### src/rtl/clock_divider_gen_pkg.sv
// Shared constants for the CPU clock-select path: frequencies, divide ratios and strobe bit indices.
// Consumers such as the clock multiplexer import this package to agree on the stb bit layout.
package clock_divider_gen_pkg;

  localparam int PLL_HZ         = 100_000_000;
  localparam int BASE_HZ        = 4_000_000;
  localparam int PRESCALE_DEF   = PLL_HZ / BASE_HZ;
  localparam int HZ250_HALF_DEF = 8000;
  localparam int HB_HALF_DEF    = 125;

  localparam int PRE_W     = 5;
  localparam int DIV_W     = 14;
  localparam int HB_W      = 7;
  localparam int STB_W     = 4;
  localparam int KHZ31_BIT = 6;

  localparam int STB_MHZ2  = 0;
  localparam int STB_MHZ1  = 1;
  localparam int STB_KHZ31 = 2;
  localparam int STB_HZ250 = 3;

  function automatic logic rose(input logic prev, input logic nxt);
    return nxt & ~prev;
  endfunction

endpackage

### src/rtl/clock_divider_gen_if.sv
// Run control plus the derived clocks, strobes and heartbeat of clock_divider_gen.
interface clock_divider_gen_if;
  import clock_divider_gen_pkg::*;

  logic             run;
  logic             MHz2;
  logic             MHz1;
  logic             KHz31;
  logic             Hz250;
  logic [STB_W-1:0] stb;
  logic             heartbeat;

  modport master (input run, output MHz2, output MHz1, output KHz31, output Hz250,
                  output stb, output heartbeat);
  modport slave  (output run, input MHz2, input MHz1, input KHz31, input Hz250,
                  input stb, input heartbeat);
endinterface

### src/rtl/clock_divider_gen_clk_prescaler.sv
// Divides the 100MHz pll clock down to a one-cycle 4MHz base tick, frozen while run is low.
module clk_prescaler
  import clock_divider_gen_pkg::*;
#(
  parameter int PRESCALE = PRESCALE_DEF
) (
  input  logic clk,
  input  logic rst_n,
  input  logic run,
  output logic tick
);

  localparam logic [PRE_W-1:0] PRE_LAST = PRE_W'(PRESCALE - 1);

  logic [PRE_W-1:0] pre_r;

  // prescale counter, wraps at PRESCALE-1 and holds while run is low
  always_ff @(posedge clk or negedge rst_n) begin
    if (!rst_n) begin
      pre_r <= {PRE_W{1'b0}};
    end else if (run) begin
      if (pre_r == PRE_LAST) begin
        pre_r <= {PRE_W{1'b0}};
      end else begin
        pre_r <= pre_r + PRE_W'(1);
      end
    end else begin
      pre_r <= pre_r;
    end
  end

  assign tick = run && (pre_r == PRE_LAST);

endmodule

### src/rtl/clock_divider_gen.sv
// Derives phase-aligned 2MHz/1MHz/31.25kHz/250Hz clocks plus rising-edge strobes from pll0_100MHz.
// Build option: define HEARTBEAT_EN for the 1Hz heartbeat output; otherwise heartbeat is tied 0.
module clock_divider_gen
  import clock_divider_gen_pkg::*;
#(
  parameter int PRESCALE   = PRESCALE_DEF,
  parameter int HZ250_HALF = HZ250_HALF_DEF,
  parameter int HB_HALF    = HB_HALF_DEF
) (
  input logic                 pll0_100MHz,
  input logic                 n_reset,
  clock_divider_gen_if.master bus
);

  localparam logic [DIV_W-1:0] DIV_LAST = DIV_W'(2 * HZ250_HALF - 1);
  localparam logic [DIV_W-1:0] DIV_HALF = DIV_W'(HZ250_HALF);

  logic             tick_s;
  logic [DIV_W-1:0] div_r;
  logic [DIV_W-1:0] div_nxt_s;
  logic             hz250_r;
  logic             hz250_nxt_s;
  logic [STB_W-1:0] stb_r;
  logic [STB_W-1:0] stb_nxt_s;

  clk_prescaler #(.PRESCALE(PRESCALE)) u_prescaler (
    .clk   (pll0_100MHz),
    .rst_n (n_reset),
    .run   (bus.run),
    .tick  (tick_s)
  );

  // div steps down through 0..DIV_LAST so every output bit rises on a borrow,
  // which lines up all rising edges with the 0 -> DIV_LAST wrap
  always_comb begin
    div_nxt_s   = div_r;
    hz250_nxt_s = hz250_r;
    stb_nxt_s   = {STB_W{1'b0}};
    if (tick_s) begin
      if (div_r == {DIV_W{1'b0}}) begin
        div_nxt_s = DIV_LAST;
      end else begin
        div_nxt_s = div_r - DIV_W'(1);
      end
      if ((div_r == {DIV_W{1'b0}}) || (div_r == DIV_HALF)) begin
        hz250_nxt_s = ~hz250_r;
      end else begin
        hz250_nxt_s = hz250_r;
      end
      stb_nxt_s[STB_MHZ2]  = rose(div_r[0], div_nxt_s[0]);
      stb_nxt_s[STB_MHZ1]  = rose(div_r[1], div_nxt_s[1]);
      stb_nxt_s[STB_KHZ31] = rose(div_r[KHZ31_BIT], div_nxt_s[KHZ31_BIT]);
      stb_nxt_s[STB_HZ250] = rose(hz250_r, hz250_nxt_s);
    end else begin
      div_nxt_s   = div_r;
      hz250_nxt_s = hz250_r;
      stb_nxt_s   = {STB_W{1'b0}};
    end
  end

  // divider chain, Hz250 flop and strobe register
  always_ff @(posedge pll0_100MHz or negedge n_reset) begin
    if (!n_reset) begin
      div_r   <= {DIV_W{1'b0}};
      hz250_r <= 1'b0;
      stb_r   <= {STB_W{1'b0}};
    end else begin
      div_r   <= div_nxt_s;
      hz250_r <= hz250_nxt_s;
      stb_r   <= stb_nxt_s;
    end
  end

  assign bus.MHz2  = div_r[0];
  assign bus.MHz1  = div_r[1];
  assign bus.KHz31 = div_r[KHZ31_BIT];
  assign bus.Hz250 = hz250_r;
  assign bus.stb   = stb_r;

`ifdef HEARTBEAT_EN
  localparam logic [HB_W-1:0] HB_LAST = HB_W'(HB_HALF - 1);

  logic [HB_W-1:0] hb_cnt_r;
  logic            hb_r;

  // counts Hz250 strobes and toggles heartbeat every HB_HALF of them
  always_ff @(posedge pll0_100MHz or negedge n_reset) begin
    if (!n_reset) begin
      hb_cnt_r <= {HB_W{1'b0}};
      hb_r     <= 1'b0;
    end else if (stb_r[STB_HZ250]) begin
      if (hb_cnt_r == HB_LAST) begin
        hb_cnt_r <= {HB_W{1'b0}};
        hb_r     <= ~hb_r;
      end else begin
        hb_cnt_r <= hb_cnt_r + HB_W'(1);
        hb_r     <= hb_r;
      end
    end else begin
      hb_cnt_r <= hb_cnt_r;
      hb_r     <= hb_r;
    end
  end

  assign bus.heartbeat = hb_r;
`else
  assign bus.heartbeat = 1'b0;
`endif

endmodule
### src/flat_wrapper.sv
// flat-port wrapper written by rule: the top's interface ports become plain ports
module clock_divider_gen_flat import clock_divider_gen_pkg::*;
#(
  parameter int PRESCALE   = PRESCALE_DEF,
  parameter int HZ250_HALF = HZ250_HALF_DEF,
  parameter int HB_HALF    = HB_HALF_DEF
)
  (pll0_100MHz, n_reset, bus_run, bus_MHz2, bus_MHz1, bus_KHz31, bus_Hz250, bus_stb, bus_heartbeat);
  clock_divider_gen_if bus_i ();
  input logic pll0_100MHz;
  input logic n_reset;
  input wire logic [$bits(bus_i.run)-1:0] bus_run;
  output wire logic [$bits(bus_i.MHz2)-1:0] bus_MHz2;
  output wire logic [$bits(bus_i.MHz1)-1:0] bus_MHz1;
  output wire logic [$bits(bus_i.KHz31)-1:0] bus_KHz31;
  output wire logic [$bits(bus_i.Hz250)-1:0] bus_Hz250;
  output wire logic [$bits(bus_i.stb)-1:0] bus_stb;
  output wire logic [$bits(bus_i.heartbeat)-1:0] bus_heartbeat;
  assign bus_i.run = bus_run;
  assign bus_MHz2 = bus_i.MHz2;
  assign bus_MHz1 = bus_i.MHz1;
  assign bus_KHz31 = bus_i.KHz31;
  assign bus_Hz250 = bus_i.Hz250;
  assign bus_stb = bus_i.stb;
  assign bus_heartbeat = bus_i.heartbeat;
  clock_divider_gen #(.PRESCALE(PRESCALE), .HZ250_HALF(HZ250_HALF), .HB_HALF(HB_HALF)) u_core (.pll0_100MHz(pll0_100MHz), .n_reset(n_reset), .bus(bus_i));
endmodule
### config.mk
export PLATFORM = asap7
export DESIGN_NAME = clock_divider_gen_flat
export DESIGN_NICKNAME = d
export VERILOG_FILES = /design/src/rtl/clock_divider_gen_pkg.sv /design/src/rtl/clock_divider_gen_if.sv /design/src/rtl/clock_divider_gen_clk_prescaler.sv /design/src/rtl/clock_divider_gen.sv /design/src/flat_wrapper.sv
export SDC_FILE = /design/constraint.sdc
export NUM_CORES = 1
export LEC_CHECK = 0
export BUFFER_PORTS_ARGS = -buffer_cell BUFx2_ASAP7_75t_R
export CORE_UTILIZATION = 60
export CORNER = TC
export DETAILED_ROUTE_END_ITERATION = 6
export PLACE_DENSITY = 0.84
export RECOVER_POWER = 25
export SLEW_MARGIN = 10
export SYNTH_ARGS = -nofsm -noshare
export SYNTH_HDL_FRONTEND = slang
export SYNTH_SLANG_ARGS = --single-unit
### constraint.sdc
# times in ps, capacitances in fF
create_clock -name pll0_100MHz -period 640 [get_ports pll0_100MHz]
set_clock_uncertainty 10 [all_clocks]
set_input_delay 64 -clock pll0_100MHz [delete_from_list [all_inputs] [get_ports pll0_100MHz]]
set_output_delay 64 -clock pll0_100MHz [all_outputs]
set_load 2 [all_outputs]
### asap7_excerpts/config.mk
# Some lines of asap7/config.mk
# The design's config.mk overrides what is set with ?=.
export DONT_USE_CELLS          = *x1p*_ASAP7* *xp*_ASAP7*
export DONT_USE_CELLS          += SDF* ICG*
export PLACE_DENSITY ?= 0.60
export MIN_ROUTING_LAYER       ?= M2
export MIN_CLK_ROUTING_LAYER   ?= M4
export MAX_ROUTING_LAYER       ?= M7
### asap7_excerpts/tech.lef
# Some lines of asap7/lef/asap7_tech_1x_201209.lef
LAYER M1
  TYPE ROUTING ;
  DIRECTION VERTICAL ;
  PITCH 0.036 ;
  WIDTH 0.018 ;
END M1
LAYER M2
  TYPE ROUTING ;
  DIRECTION HORIZONTAL ;
  WIDTH 0.018 ;
  PITCH 0.045 0.036 ;
END M2
LAYER M3
  TYPE ROUTING ;
  DIRECTION VERTICAL ;
  PITCH 0.036 ;
  WIDTH 0.018 ;
END M3
LAYER M4
  TYPE ROUTING ;
  DIRECTION HORIZONTAL ;
  PITCH 0.048 ;
  WIDTH 0.024 ;
END M4
LAYER M5
  TYPE ROUTING ;
  DIRECTION VERTICAL ;
  PITCH 0.048 ;
  WIDTH 0.024 ;
END M5
LAYER M6
  TYPE ROUTING ;
  DIRECTION HORIZONTAL ;
  PITCH 0.064 ;
  WIDTH 0.032 ;
END M6
LAYER M7
  TYPE ROUTING ;
  DIRECTION VERTICAL ;
  PITCH 0.064 ;
  WIDTH 0.032 ;
  TYPE ROUTING ;
  DIRECTION VERTICAL ;
END M7
# Some lines of asap7/lef/asap7sc7p5t_28_R_1x_220121a.lef
SITE asap7sc7p5t
  CLASS CORE ;
  SIZE 0.054 BY 0.270 ;
END asap7sc7p5t
### asap7_excerpts/setRC.tcl
# Some lines of asap7/setRC.tcl
# Resistance in kohm and capacitance in fF, per um of wire. Final timing uses extracted values instead.
set_layer_rc -layer M2 -resistance 4.62311E-02 -capacitance 1.84542E-01
set_layer_rc -layer M3 -resistance 3.63251E-02 -capacitance 1.53955E-01
set_layer_rc -layer M4 -resistance 2.03083E-02 -capacitance 1.89434E-01
set_layer_rc -layer M5 -resistance 1.93005E-02 -capacitance 1.71593E-01
set_layer_rc -layer M6 -resistance 1.18619E-02 -capacitance 1.76146E-01
set_layer_rc -layer M7 -resistance 1.25311E-02 -capacitance 1.47030E-01
set_wire_rc -signal -resistance 3.23151E-02 -capacitance 1.73323E-01
set_wire_rc -clock -resistance 5.13971E-02 -capacitance 1.44549E-01
### asap7_excerpts/cells.lib
/* An excerpt, not the whole library; the values are those that the flow read. Cells: for some kinds
   of gate, the type with the most total area after synthesis. Some cells of the worst setup path
   after synthesis are included. Delay tables are given for some arcs of that path, cut to the rows
   and columns near its slews and loads. Where several tables fit an arc's edges, the slowest sets
   its delay; tables that set no delay on this path are left out. Further tables are examples, with
   their first few index points only. All files have the units and conditions of the first.
   Everything else is left out. */
/* asap7/lib/NLDM/asap7sc7p5t_INVBUF_RVT_TT_nldm_220122.lib.gz */
library (asap7sc7p5t_INVBUF_RVT_TT_nldm_211120) {
  delay_model : table_lookup;
  capacitive_load_unit (1,ff);
  leakage_power_unit : "1pW";
  time_unit : "1ps";
  voltage_unit : "1V";
  input_threshold_pct_fall : 50;
  input_threshold_pct_rise : 50;
  nom_temperature : 25;
  nom_voltage : 0.7;
  output_threshold_pct_fall : 50;
  output_threshold_pct_rise : 50;
  slew_lower_threshold_pct_fall : 10;
  slew_lower_threshold_pct_rise : 10;
  slew_upper_threshold_pct_fall : 90;
  slew_upper_threshold_pct_rise : 90;
  operating_conditions (PVT_0P7V_25C) {
    process : 1;
    temperature : 25;
    voltage : 0.7;
  }
  lu_table_template (delay_template_7x7_x1) {
    variable_1 : input_net_transition;
    variable_2 : total_output_net_capacitance;
  }
  cell (BUFx12f_ASAP7_75t_R) {
    area : 0.26244;
    pin (Y) {
      direction : output;
      function : "A";
      timing () {
        related_pin : "A";
        timing_sense : positive_unate;
        timing_type : combinational;
        cell_rise (delay_template_7x7_x1) {
          index_1 ("10, 20, 40, 80");
          index_2 ("5.76, 11.52");
          values ( \
            "16.961, 19.547", \
            "20.194, 22.7676", \
            "25.062, 27.7024", \
            "31.7529, 34.5034" \
          );
        }
      }
    }
    pin (A) {
      direction : input;
      capacitance : 2.34288;
    }
  }
  cell (BUFx6f_ASAP7_75t_R) {
    area : 0.1458;
    pin (Y) {
      direction : output;
      function : "A";
      timing () {
        related_pin : "A";
        timing_sense : positive_unate;
        timing_type : combinational;
        cell_rise (delay_template_7x7_x1) {
          index_1 ("10, 20, 40");
          index_2 ("2.88, 5.76");
          values ( \
            "16.4199, 18.8364", \
            "19.7255, 22.1322", \
            "24.7103, 27.1907" \
          );
        }
      }
    }
    pin (A) {
      direction : input;
      capacitance : 1.20287;
    }
  }
  cell (INVx1_ASAP7_75t_R) {
    area : 0.04374;
    leakage_power () {
      value : 51.1588;
    }
    pin (Y) {
      direction : output;
      function : "!A";
    }
    pin (A) {
      direction : input;
      capacitance : 0.619928;
    }
  }
}
/* asap7/lib/NLDM/asap7sc7p5t_SEQ_RVT_TT_nldm_220123.lib */
library (asap7sc7p5t_SEQ_RVT_TT_nldm_220123) {
  lu_table_template (delay_template_7x7) {
    variable_1 : input_net_transition;
    variable_2 : total_output_net_capacitance;
  }
  power_lut_template (passive_power_template_7x1) {
    variable_1 : input_transition_time;
  }
  cell (DFFASRHQNx1_ASAP7_75t_R) {
    area : 0.37908;
    leakage_power () {
      value : 288.555;
    }
    pin (QN) {
      direction : output;
      function : "IQN";
      timing () {
        related_pin : "CLK";
        timing_sense : non_unate;
        timing_type : rising_edge;
        cell_rise (delay_template_7x7) {
          index_1 ("5, 10, 20");
          index_2 ("0.72, 1.44");
          values ( \
            "51.286, 56.4726", \
            "53.0107, 58.1956", \
            "56.3661, 61.5683" \
          );
        }
      }
    }
    pin (CLK) {
      direction : input;
      capacitance : 0.462899;
      internal_power () {
        when : "(!D * !RESETN * !SETN * !QN)";
        rise_power (passive_power_template_7x1) {
          index_1 ("5, 10");
          values ( \
            "0.267014, 0.264108" \
          );
        }
      }
    }
    pin (D) {
      direction : input;
      capacitance : 0.561679;
    }
    pin (RESETN) {
      direction : input;
      capacitance : 0.73979;
    }
    pin (SETN) {
      direction : input;
      capacitance : 1.07945;
    }
    ff (IQN,IQNN) {
      clear : "!SETN";
      clocked_on : "CLK";
      next_state : "!D";
      preset : "!RESETN";
    }
  }
}
/* asap7/lib/NLDM/asap7sc7p5t_SIMPLE_RVT_TT_nldm_211120.lib.gz */
library (asap7sc7p5t_SIMPLE_RVT_TT_nldm_211120) {
  lu_table_template (delay_template_7x7_x1) {
    variable_1 : input_net_transition;
    variable_2 : total_output_net_capacitance;
  }
  power_lut_template (power_template_7x7_x1) {
    variable_1 : input_transition_time;
    variable_2 : total_output_net_capacitance;
  }
  cell (AND2x4_ASAP7_75t_R) {
    area : 0.1458;
    pin (Y) {
      direction : output;
      function : "(A * B)";
      timing () {
        related_pin : "A";
        timing_sense : positive_unate;
        timing_type : combinational;
        cell_rise (delay_template_7x7_x1) {
          index_1 ("10, 20");
          index_2 ("2.88, 5.76, 11.52");
          values ( \
            "20.2724, 23.8726, 30.1487", \
            "22.5396, 26.1256, 32.4097" \
          );
        }
      }
    }
    pin (A) {
      direction : input;
      capacitance : 1.02282;
    }
    pin (B) {
      direction : input;
      capacitance : 0.986417;
    }
  }
  cell (AND3x1_ASAP7_75t_R) {
    area : 0.08748;
    leakage_power () {
      value : 100.76;
    }
    pin (Y) {
      direction : output;
      function : "(A * B * C)";
    }
    pin (A) {
      direction : input;
      capacitance : 0.589755;
    }
    pin (B) {
      direction : input;
      capacitance : 0.553015;
    }
    pin (C) {
      direction : input;
      capacitance : 0.55229;
    }
  }
  cell (AND5x2_ASAP7_75t_R) {
    area : 0.2916;
    pin (Y) {
      direction : output;
      function : "(A * B * C * D * E)";
      timing () {
        related_pin : "D";
        timing_sense : positive_unate;
        timing_type : combinational;
        cell_rise (delay_template_7x7_x1) {
          index_1 ("5, 10, 20");
          index_2 ("5.76, 11.52, 23.04");
          values ( \
            "49.2721, 62.3555, 86.14", \
            "50.6066, 63.732, 87.4916", \
            "52.8136, 65.9323, 89.7015" \
          );
        }
      }
    }
    pin (A) {
      direction : input;
      capacitance : 0.997415;
    }
    pin (B) {
      direction : input;
      capacitance : 0.948971;
    }
    pin (C) {
      direction : input;
      capacitance : 0.977818;
    }
    pin (D) {
      direction : input;
      capacitance : 0.947618;
    }
    pin (E) {
      direction : input;
      capacitance : 0.934934;
    }
  }
  cell (XNOR2x1_ASAP7_75t_R) {
    area : 0.17496;
    pin (Y) {
      direction : output;
      function : "(A * B) + (!A * !B)";
      timing () {
        related_pin : "B";
        timing_sense : positive_unate;
        timing_type : combinational;
        when : "A";
        cell_rise (delay_template_7x7_x1) {
          index_1 ("10, 20");
          index_2 ("0.72, 1.44, 2.88");
          values ( \
            "20.511, 22.589, 26.14", \
            "22.8288, 24.8575, 28.4191" \
          );
        }
      }
    }
    pin (A) {
      direction : input;
      capacitance : 1.51956;
    }
    pin (B) {
      direction : input;
      capacitance : 1.51635;
    }
  }
  cell (XNOR2x2_ASAP7_75t_R) {
    area : 0.16038;
    leakage_power () {
      value : 236.537;
    }
    pin (Y) {
      direction : output;
      function : "(A * B) + (!A * !B)";
      internal_power () {
        related_pin : "B";
        when : "!A";
        rise_power (power_template_7x7_x1) {
          index_1 ("5, 10, 20");
          index_2 ("1.44, 2.88");
          values ( \
            "0.489691, 0.497529", \
            "0.485732, 0.493245", \
            "0.479902, 0.487415" \
          );
        }
      }
    }
    pin (A) {
      direction : input;
      capacitance : 0.972655;
    }
    pin (B) {
      direction : input;
      capacitance : 0.940348;
    }
  }
}
### Yosys cells after proc, flatten, opt, wreduce, memory -nomap -nowiden

Index checks and enable logic that the tools add are counted.

| word-level totals | value |
|---|---|
| register bits | 24 |
| bits of input ports | 3 |
| output and inout bits | 9 |
| logic and storage cells | 25 |

| operators by class | value |
|---|---|
| add/subtract/negate cells | 2 |
| equality and inequality tests | 2 |
| muxes and demuxes | 6 |
| bitwise operators | 8 |
| reduce and logical (&&, ||, !) cells | 3 |

Operators with widths:

| cell | count |
|---|---|
| $mux W14 | 2 |
| $eq A14 B13 Y1 const B | 1 |
| $logic_not A14 Y1 | 1 |
| $sub A14 B1 Y14 const B | 1 |
| $add A5 B1 Y5 const B | 1 |
| $eq A5 B5 Y1 const B | 1 |
| $mux W5 | 1 |
| $and A1 B1 Y1 | 4 |
| $mux W4 | 1 |
| $not A1 Y1 | 4 |
| $mux W1 | 2 |
| $logic_and A1 B1 Y1 | 1 |
| $logic_or A1 B1 Y1 | 1 |

### Depth between registers and ports, before layout

| logic depth | value |
|---|---|
| depth in word-level cells | 6 |
| gate-level depth with buffers | 6 |
| depth with buffers taken out | 4 |

### By module

A second synthesis with hierarchy kept.

| unflattened totals | value |
|---|---|
| cell total of the unflattened synthesis | 115 |
| area, all modules | 18.750 um^2 |

Modules (own cells, without submodules):

| module | times used | cells each | area an instance (um^2) | seq. area each (um^2) |
|---|---|---|---|---|
| clock_divider_gen | 1 | 81 | 13.691 | 7.203 |
| clk_prescaler | 1 | 34 | 5.059 | 1.895 |

### Least setup slack after synthesis

OpenSTA, ideal clock, no wires.

| path | value |
|---|---|
| path type | flip-flop to flip-flop |
| start point | reg u_core.u_prescaler.pre_r[1] |
| end point | reg u_core.div_r[11] |
| library setup time | 28.4 ps |
| data arrival time | 225.2 ps |
| data required time | 601.6 ps |
| slack | 376.4 ps |
| cell stages (with the launch flop) | 7 |
| path buffers | 2 |
| period minus slack after synthesis | 263.6 ps |
| cell sequence | DFFASRHQNx1 BUFx6f AND2x4 AND5x2 BUFx12f AND5x2 XNOR2x1 |

| on the way | value |
|---|---|
| longest elaborated chain between the ends | 2 |

RTL lines:

| what | RTL line | text |
|---|---|---|
| from (decl) | clock_divider_gen_clk_prescaler.sv:15 | `logic [PRE_W-1:0] pre_r;` |
| from (signal assigned) | clock_divider_gen_clk_prescaler.sv:20 | `pre_r <= {PRE_W{1'b0}};` |
| from (signal assigned) | clock_divider_gen_clk_prescaler.sv:23 | `pre_r <= {PRE_W{1'b0}};` |
| from (signal assigned) | clock_divider_gen_clk_prescaler.sv:25 | `pre_r <= pre_r + PRE_W'(1);` |
| $eq A5 B5 Y1 | clock_divider_gen_clk_prescaler.sv:32 | `assign tick = run && (pre_r == PRE_LAST);` |
| $logic_and A1 B1 Y1 | clock_divider_gen_clk_prescaler.sv:32 |  |
| to (signal assigned) | clock_divider_gen.sv:64 | `div_r <= {DIV_W{1'b0}};` |
| to (signal assigned) | clock_divider_gen.sv:68 | `div_r <= div_nxt_s;` |
| to (decl) | clock_divider_gen.sv:19 | `logic [DIV_W-1:0] div_r;` |

No other way between the ends.
A chain may end at the register's enable or synchronous reset.

### Final worst setup path

| path | value |
|---|---|
| start point | reg u_core.u_prescaler.pre_r[0] |
| end point | reg u_core.div_r[11] |

Same word-level chain as after synthesis.

### Use of the excerpt's cells after synthesis

Instances and area:

| cell type | count | area (um^2) |
|---|---|---|
| DFFASRHQNx1 | 24 | 9.098 |
| XNOR2x2 | 11 | 1.764 |
| AND3x1 | 10 | 0.875 |
| AND5x2 | 3 | 0.875 |
| INVx1 | 11 | 0.481 |
| AND2x4 | 3 | 0.437 |
| XNOR2x1 | 2 | 0.350 |
| BUFx6f | 2 | 0.292 |
| BUFx12f | 1 | 0.262 |
| other types (18) | 45 | 4.374 |
| all cells | 112 | 18.808 |

### Worst setup path after synthesis, arc by arc

OpenSTA, ideal clock, no wires.

| start of the path | value |
|---|---|
| path type | flip-flop to flip-flop |
| launch clock arrival | 0.0 ps |

Arc by arc:

| cell type | timing arc | edges | slew at the input (ps) | load capacitance (fF) | cell delay (ps) | output arrival (ps) |
|---|---|---|---|---|---|---|
| DFFASRHQNx1 | CLK -> QN | rise -> rise | 0.0 | 1.20 | 53.0 | 53.0 |
| BUFx6f | A -> Y | rise -> rise | 23.9 | 5.43 | 22.8 | 75.9 |
| AND2x4 | A -> Y | rise -> rise | 12.6 | 3.98 | 22.2 | 98.1 |
| AND5x2 | D -> Y | rise -> rise | 14.9 | 2.34 | 43.9 | 142.0 |
| BUFx12f | A -> Y | rise -> rise | 20.7 | 6.08 | 20.5 | 162.5 |
| AND5x2 | D -> Y | rise -> rise | 9.9 | 1.51 | 40.9 | 203.4 |
| XNOR2x1 | B -> Y | rise -> rise | 17.6 | 0.56 | 21.8 | 225.2 |

| end of the path | value |
|---|---|
| data arrival time | 225.2 ps |
| data required time | 601.6 ps |
| slack | 376.4 ps |

==> metrics.cfg <==
[status]
outcome = complete, no violations

[placement]
post_dp_cell_area_um2 = 21.08
globalplace.congestion = 0.5035
place_hpwl_um = 202.4
dpl_worst_slack_ps = 358.9
io_buffers = 10
place_inst = 181

[timing]
setup_viol = 0
max_freq_ghz = 3.510
layout_setup_ws_ps = 355.1
min_period_ps = 284.9
fin_crit_sh = 0.4451
drv_slew = 0
slew_headroom = 0.6733
hold_viol_final = 0
tns_ps = 0
holdWs_ps = 13.61
rsz0062_at_grt = no
worst_pin_slew_ps = 104.5

[layout]
post-route-util = 0.7150
final_nets = 149
fin_cells = 185
fill_cells = 144
multi_input_area_um2 = 8.398
seq_area_um2 = 9.098
layout-drive-gt1-share = 0.3172
layout-area-overhead-vs-synth_pct = 14.19
design_area_um2 = 21.48
n_antenna_cell = 0

[global_routing]
grt_util_m3 = 0.1406
grt_use_total = 0.06220
gr-total-overflow = 0
grt.busiest_layer = M3
grt_util_m2 = 0.1316
grt_pass1_vias = 1090
grt_pass1_wl_um = 478
grt_max_degree = 25
grt_use_m4 = 0.01497

[critical_path]
crit_slowest_cell = DFFASRHQNx1
path_cells = AND2x4 > AND5x2 > AND5x2 > XNOR2x1
crit_family = simple AND/OR/NAND/NOR gates
path_class = reg -> reg
end_kind = flip-flop
cp_max_fo = 9
cp_data_required_time_ps = 659
start_kind = flip-flop
cp.arrival_ps = 304
slowest_delay_ps = 102
cpMostUsedCell = AND5x2
crit_buf_inv = 0

[route]
firstDrtPassIters = 3
routed-via-count = 1116
dr_wl_m3_um = 150
wl_per_cell_um = 1.492
m4_length_um = 26
m2Wirelength_um = 96
drt_first_iter_violations = 23
vias_per_cell = 6.032
drtAntennaViolNets = 0
routed_wl_um = 276
drc = 0

[die]
die_height_um = 7.598
pin_count = 12
start_util = 0.6262
die_area_um2 = 57.73
die_x_um = 7.598
core_area_um2 = 30.03
rows = 20

[cts]
cts_setup_buffers = 0
cts.sinks = 24
cts_buffers = 3
htreeDepth = 1
ctsHoldBuffers = 0
cts_root_buf = BUFx2
clk_pin_slew_ps = 39
clock_latency_ps = 48
cts_tree = built
cts_resized = 0
clockBufferDepth = 2

[pwr]
clkPwrFrac = 0.274
p_comb_frac = 0.181
vdd_drop_max_mv = 1.971
seq_power_share = 0.545
power.internal_mw = 0.05635
switching_share = 0.3165
leakagePower_nw = 15.43
power.total_mw = 0.08246
p_sw_mw = 0.02610
powerDensity_nw_per_um2 = 3840

[logic_synthesis]
ys_ff_latch = 24
yosysTopAreaCellShare = 0.4837
seq_area_frac_synth = 0.4837
syn_inst = 112
syn_avg_cell_area_um2 = 0.1679
ys_warn_count = 1
yosysTopAreaCell = DFFASRHQNx1
yosys-top-cells-area = DFFASRHQNx1 (48%), XNOR2x2 (9.4%), AND3x1 (4.7%), AND5x2 (4.7%), AND4x1 (4.3%)
synth_cell_type_count = 27
netlist_area_um2 = 18.81

[hold_path]
hp-class = in -> async

[flow_run]
cap_violations = 0

==> flip-flops by register name, indices dropped and copies added, names as in the netlist <==
signal / cells
u_core.u_prescaler.pre_r: 5
u_core.bus.stb: 4
u_core.div_r: 14
u_core.bus.Hz250: 1
==> cell usage in the layout (no fill, tap or decap) <==
master / count
INVx2: 2
AND2x4: 3
AND5x2: 3
NAND3x1: 1
OAI21x1: 4
AND2x2: 6
XNOR2x2: 11
AOI21x1: 1
OA211x2: 3
AND3x1: 10
AO21x1: 4
AND5x1: 1
XOR2x2: 1
AND3x2: 1
DFFASRHQNx1: 24
TIELOx1: 1
TIEHIx1: 24
INVx1: 11
AND4x1: 8
BUFx8: 1
NAND2x1: 2
BUFx2: 13
NOR2x1: 3
XNOR2x1: 2
AND4x2: 2
OR3x1: 3
==> path summary, 6_finish.rpt <==
check                                       startpoint                          end  slack [ps]  depth (start not counted)
max                        u_core.u_prescaler.pre_r[0]             u_core.div_r[11]         355                          4
min                                            n_reset  u_core.u_prescaler.pre_r[3]          14                          1
max reg2reg                u_core.u_prescaler.pre_r[0]             u_core.div_r[11]         355                          4
min reg2reg                           u_core.div_r[11]             u_core.div_r[11]          55                          1
max in group asynchronous                      n_reset             u_core.div_r[10]         579                          1
min in group pll0_100MHz                       bus_run  u_core.u_prescaler.pre_r[3]          45                          3
==> layout make-up <==
class	count	share of cell area
Tap cell	40	0.05431
Sequential cell	24	0.4236
Inverter	13	0.02783
Timing Repair Buffer	10	0.03394
Tie cell	25	0.05092
Clock buffer	4	0.01833
Multi-Input combinational cell	69	0.3910
==> synthesized netlist by cell type <==
cell type,count
DFFASRHQNx1,24
INVx1,11
XNOR2x2,11
AND3x1,10
AND4x1,8
AND2x2,6
AO21x1,4
OAI21x1,4
AND2x4,3
AND5x2,3
NOR2x1,3
OA211x2,3
OR3x1,3
AND4x2,2
BUFx6f,2
INVx2,2
NAND2x1,2
XNOR2x1,2
AND3x2,1
AND5x1,1
AOI21x1,1
BUFx12f,1
BUFx2,1
NAND3x1,1
TIEHIx1,1
TIELOx1,1
XOR2x2,1
==> power by group through the flow <==
stage | Clock, mW | Combinational (mW) | Sequential [mW]
after floorplan | 0 | 0.0176 | 0.0434
after global placement | 0 | 0.0145 | 0.0459
after detailed placement | 0 | 0.0147 | 0.0463
after CTS | 0.0231 | 0.0148 | 0.0449
after global routing | 0.0242 | 0.0157 | 0.0452
final | 0.0226 | 0.0149 | 0.0449
==> cell families (layout without fill, tap and decap cells) <==
kind of cell           after synthesis  after routing  share of synthesized area
AND/OR/NAND/NOR                     43             43                     0.2574
flip-flops                          24             24                     0.4837
buffers and inverters               17             27                    0.06512
XOR/XNOR                            14             14                     0.1209
AO/OA/AOI/OAI                       12             12                    0.06822
other                                2             25                   0.004651
==> metal layers <==
| layer | vias to the layer above | part of all wire |
|---|---|---|
| M1 | 417 | - |
| M2 | 628 | 0.35 |
| M3 | 65 | 0.54 |
| M4 | 6 | 0.094 |
| M5 | 0 | 0.011 |
| M6 | 0 | 0 |
| M7 | - | 0 |
No activity file was read; power rests on OpenSTA's default activity.
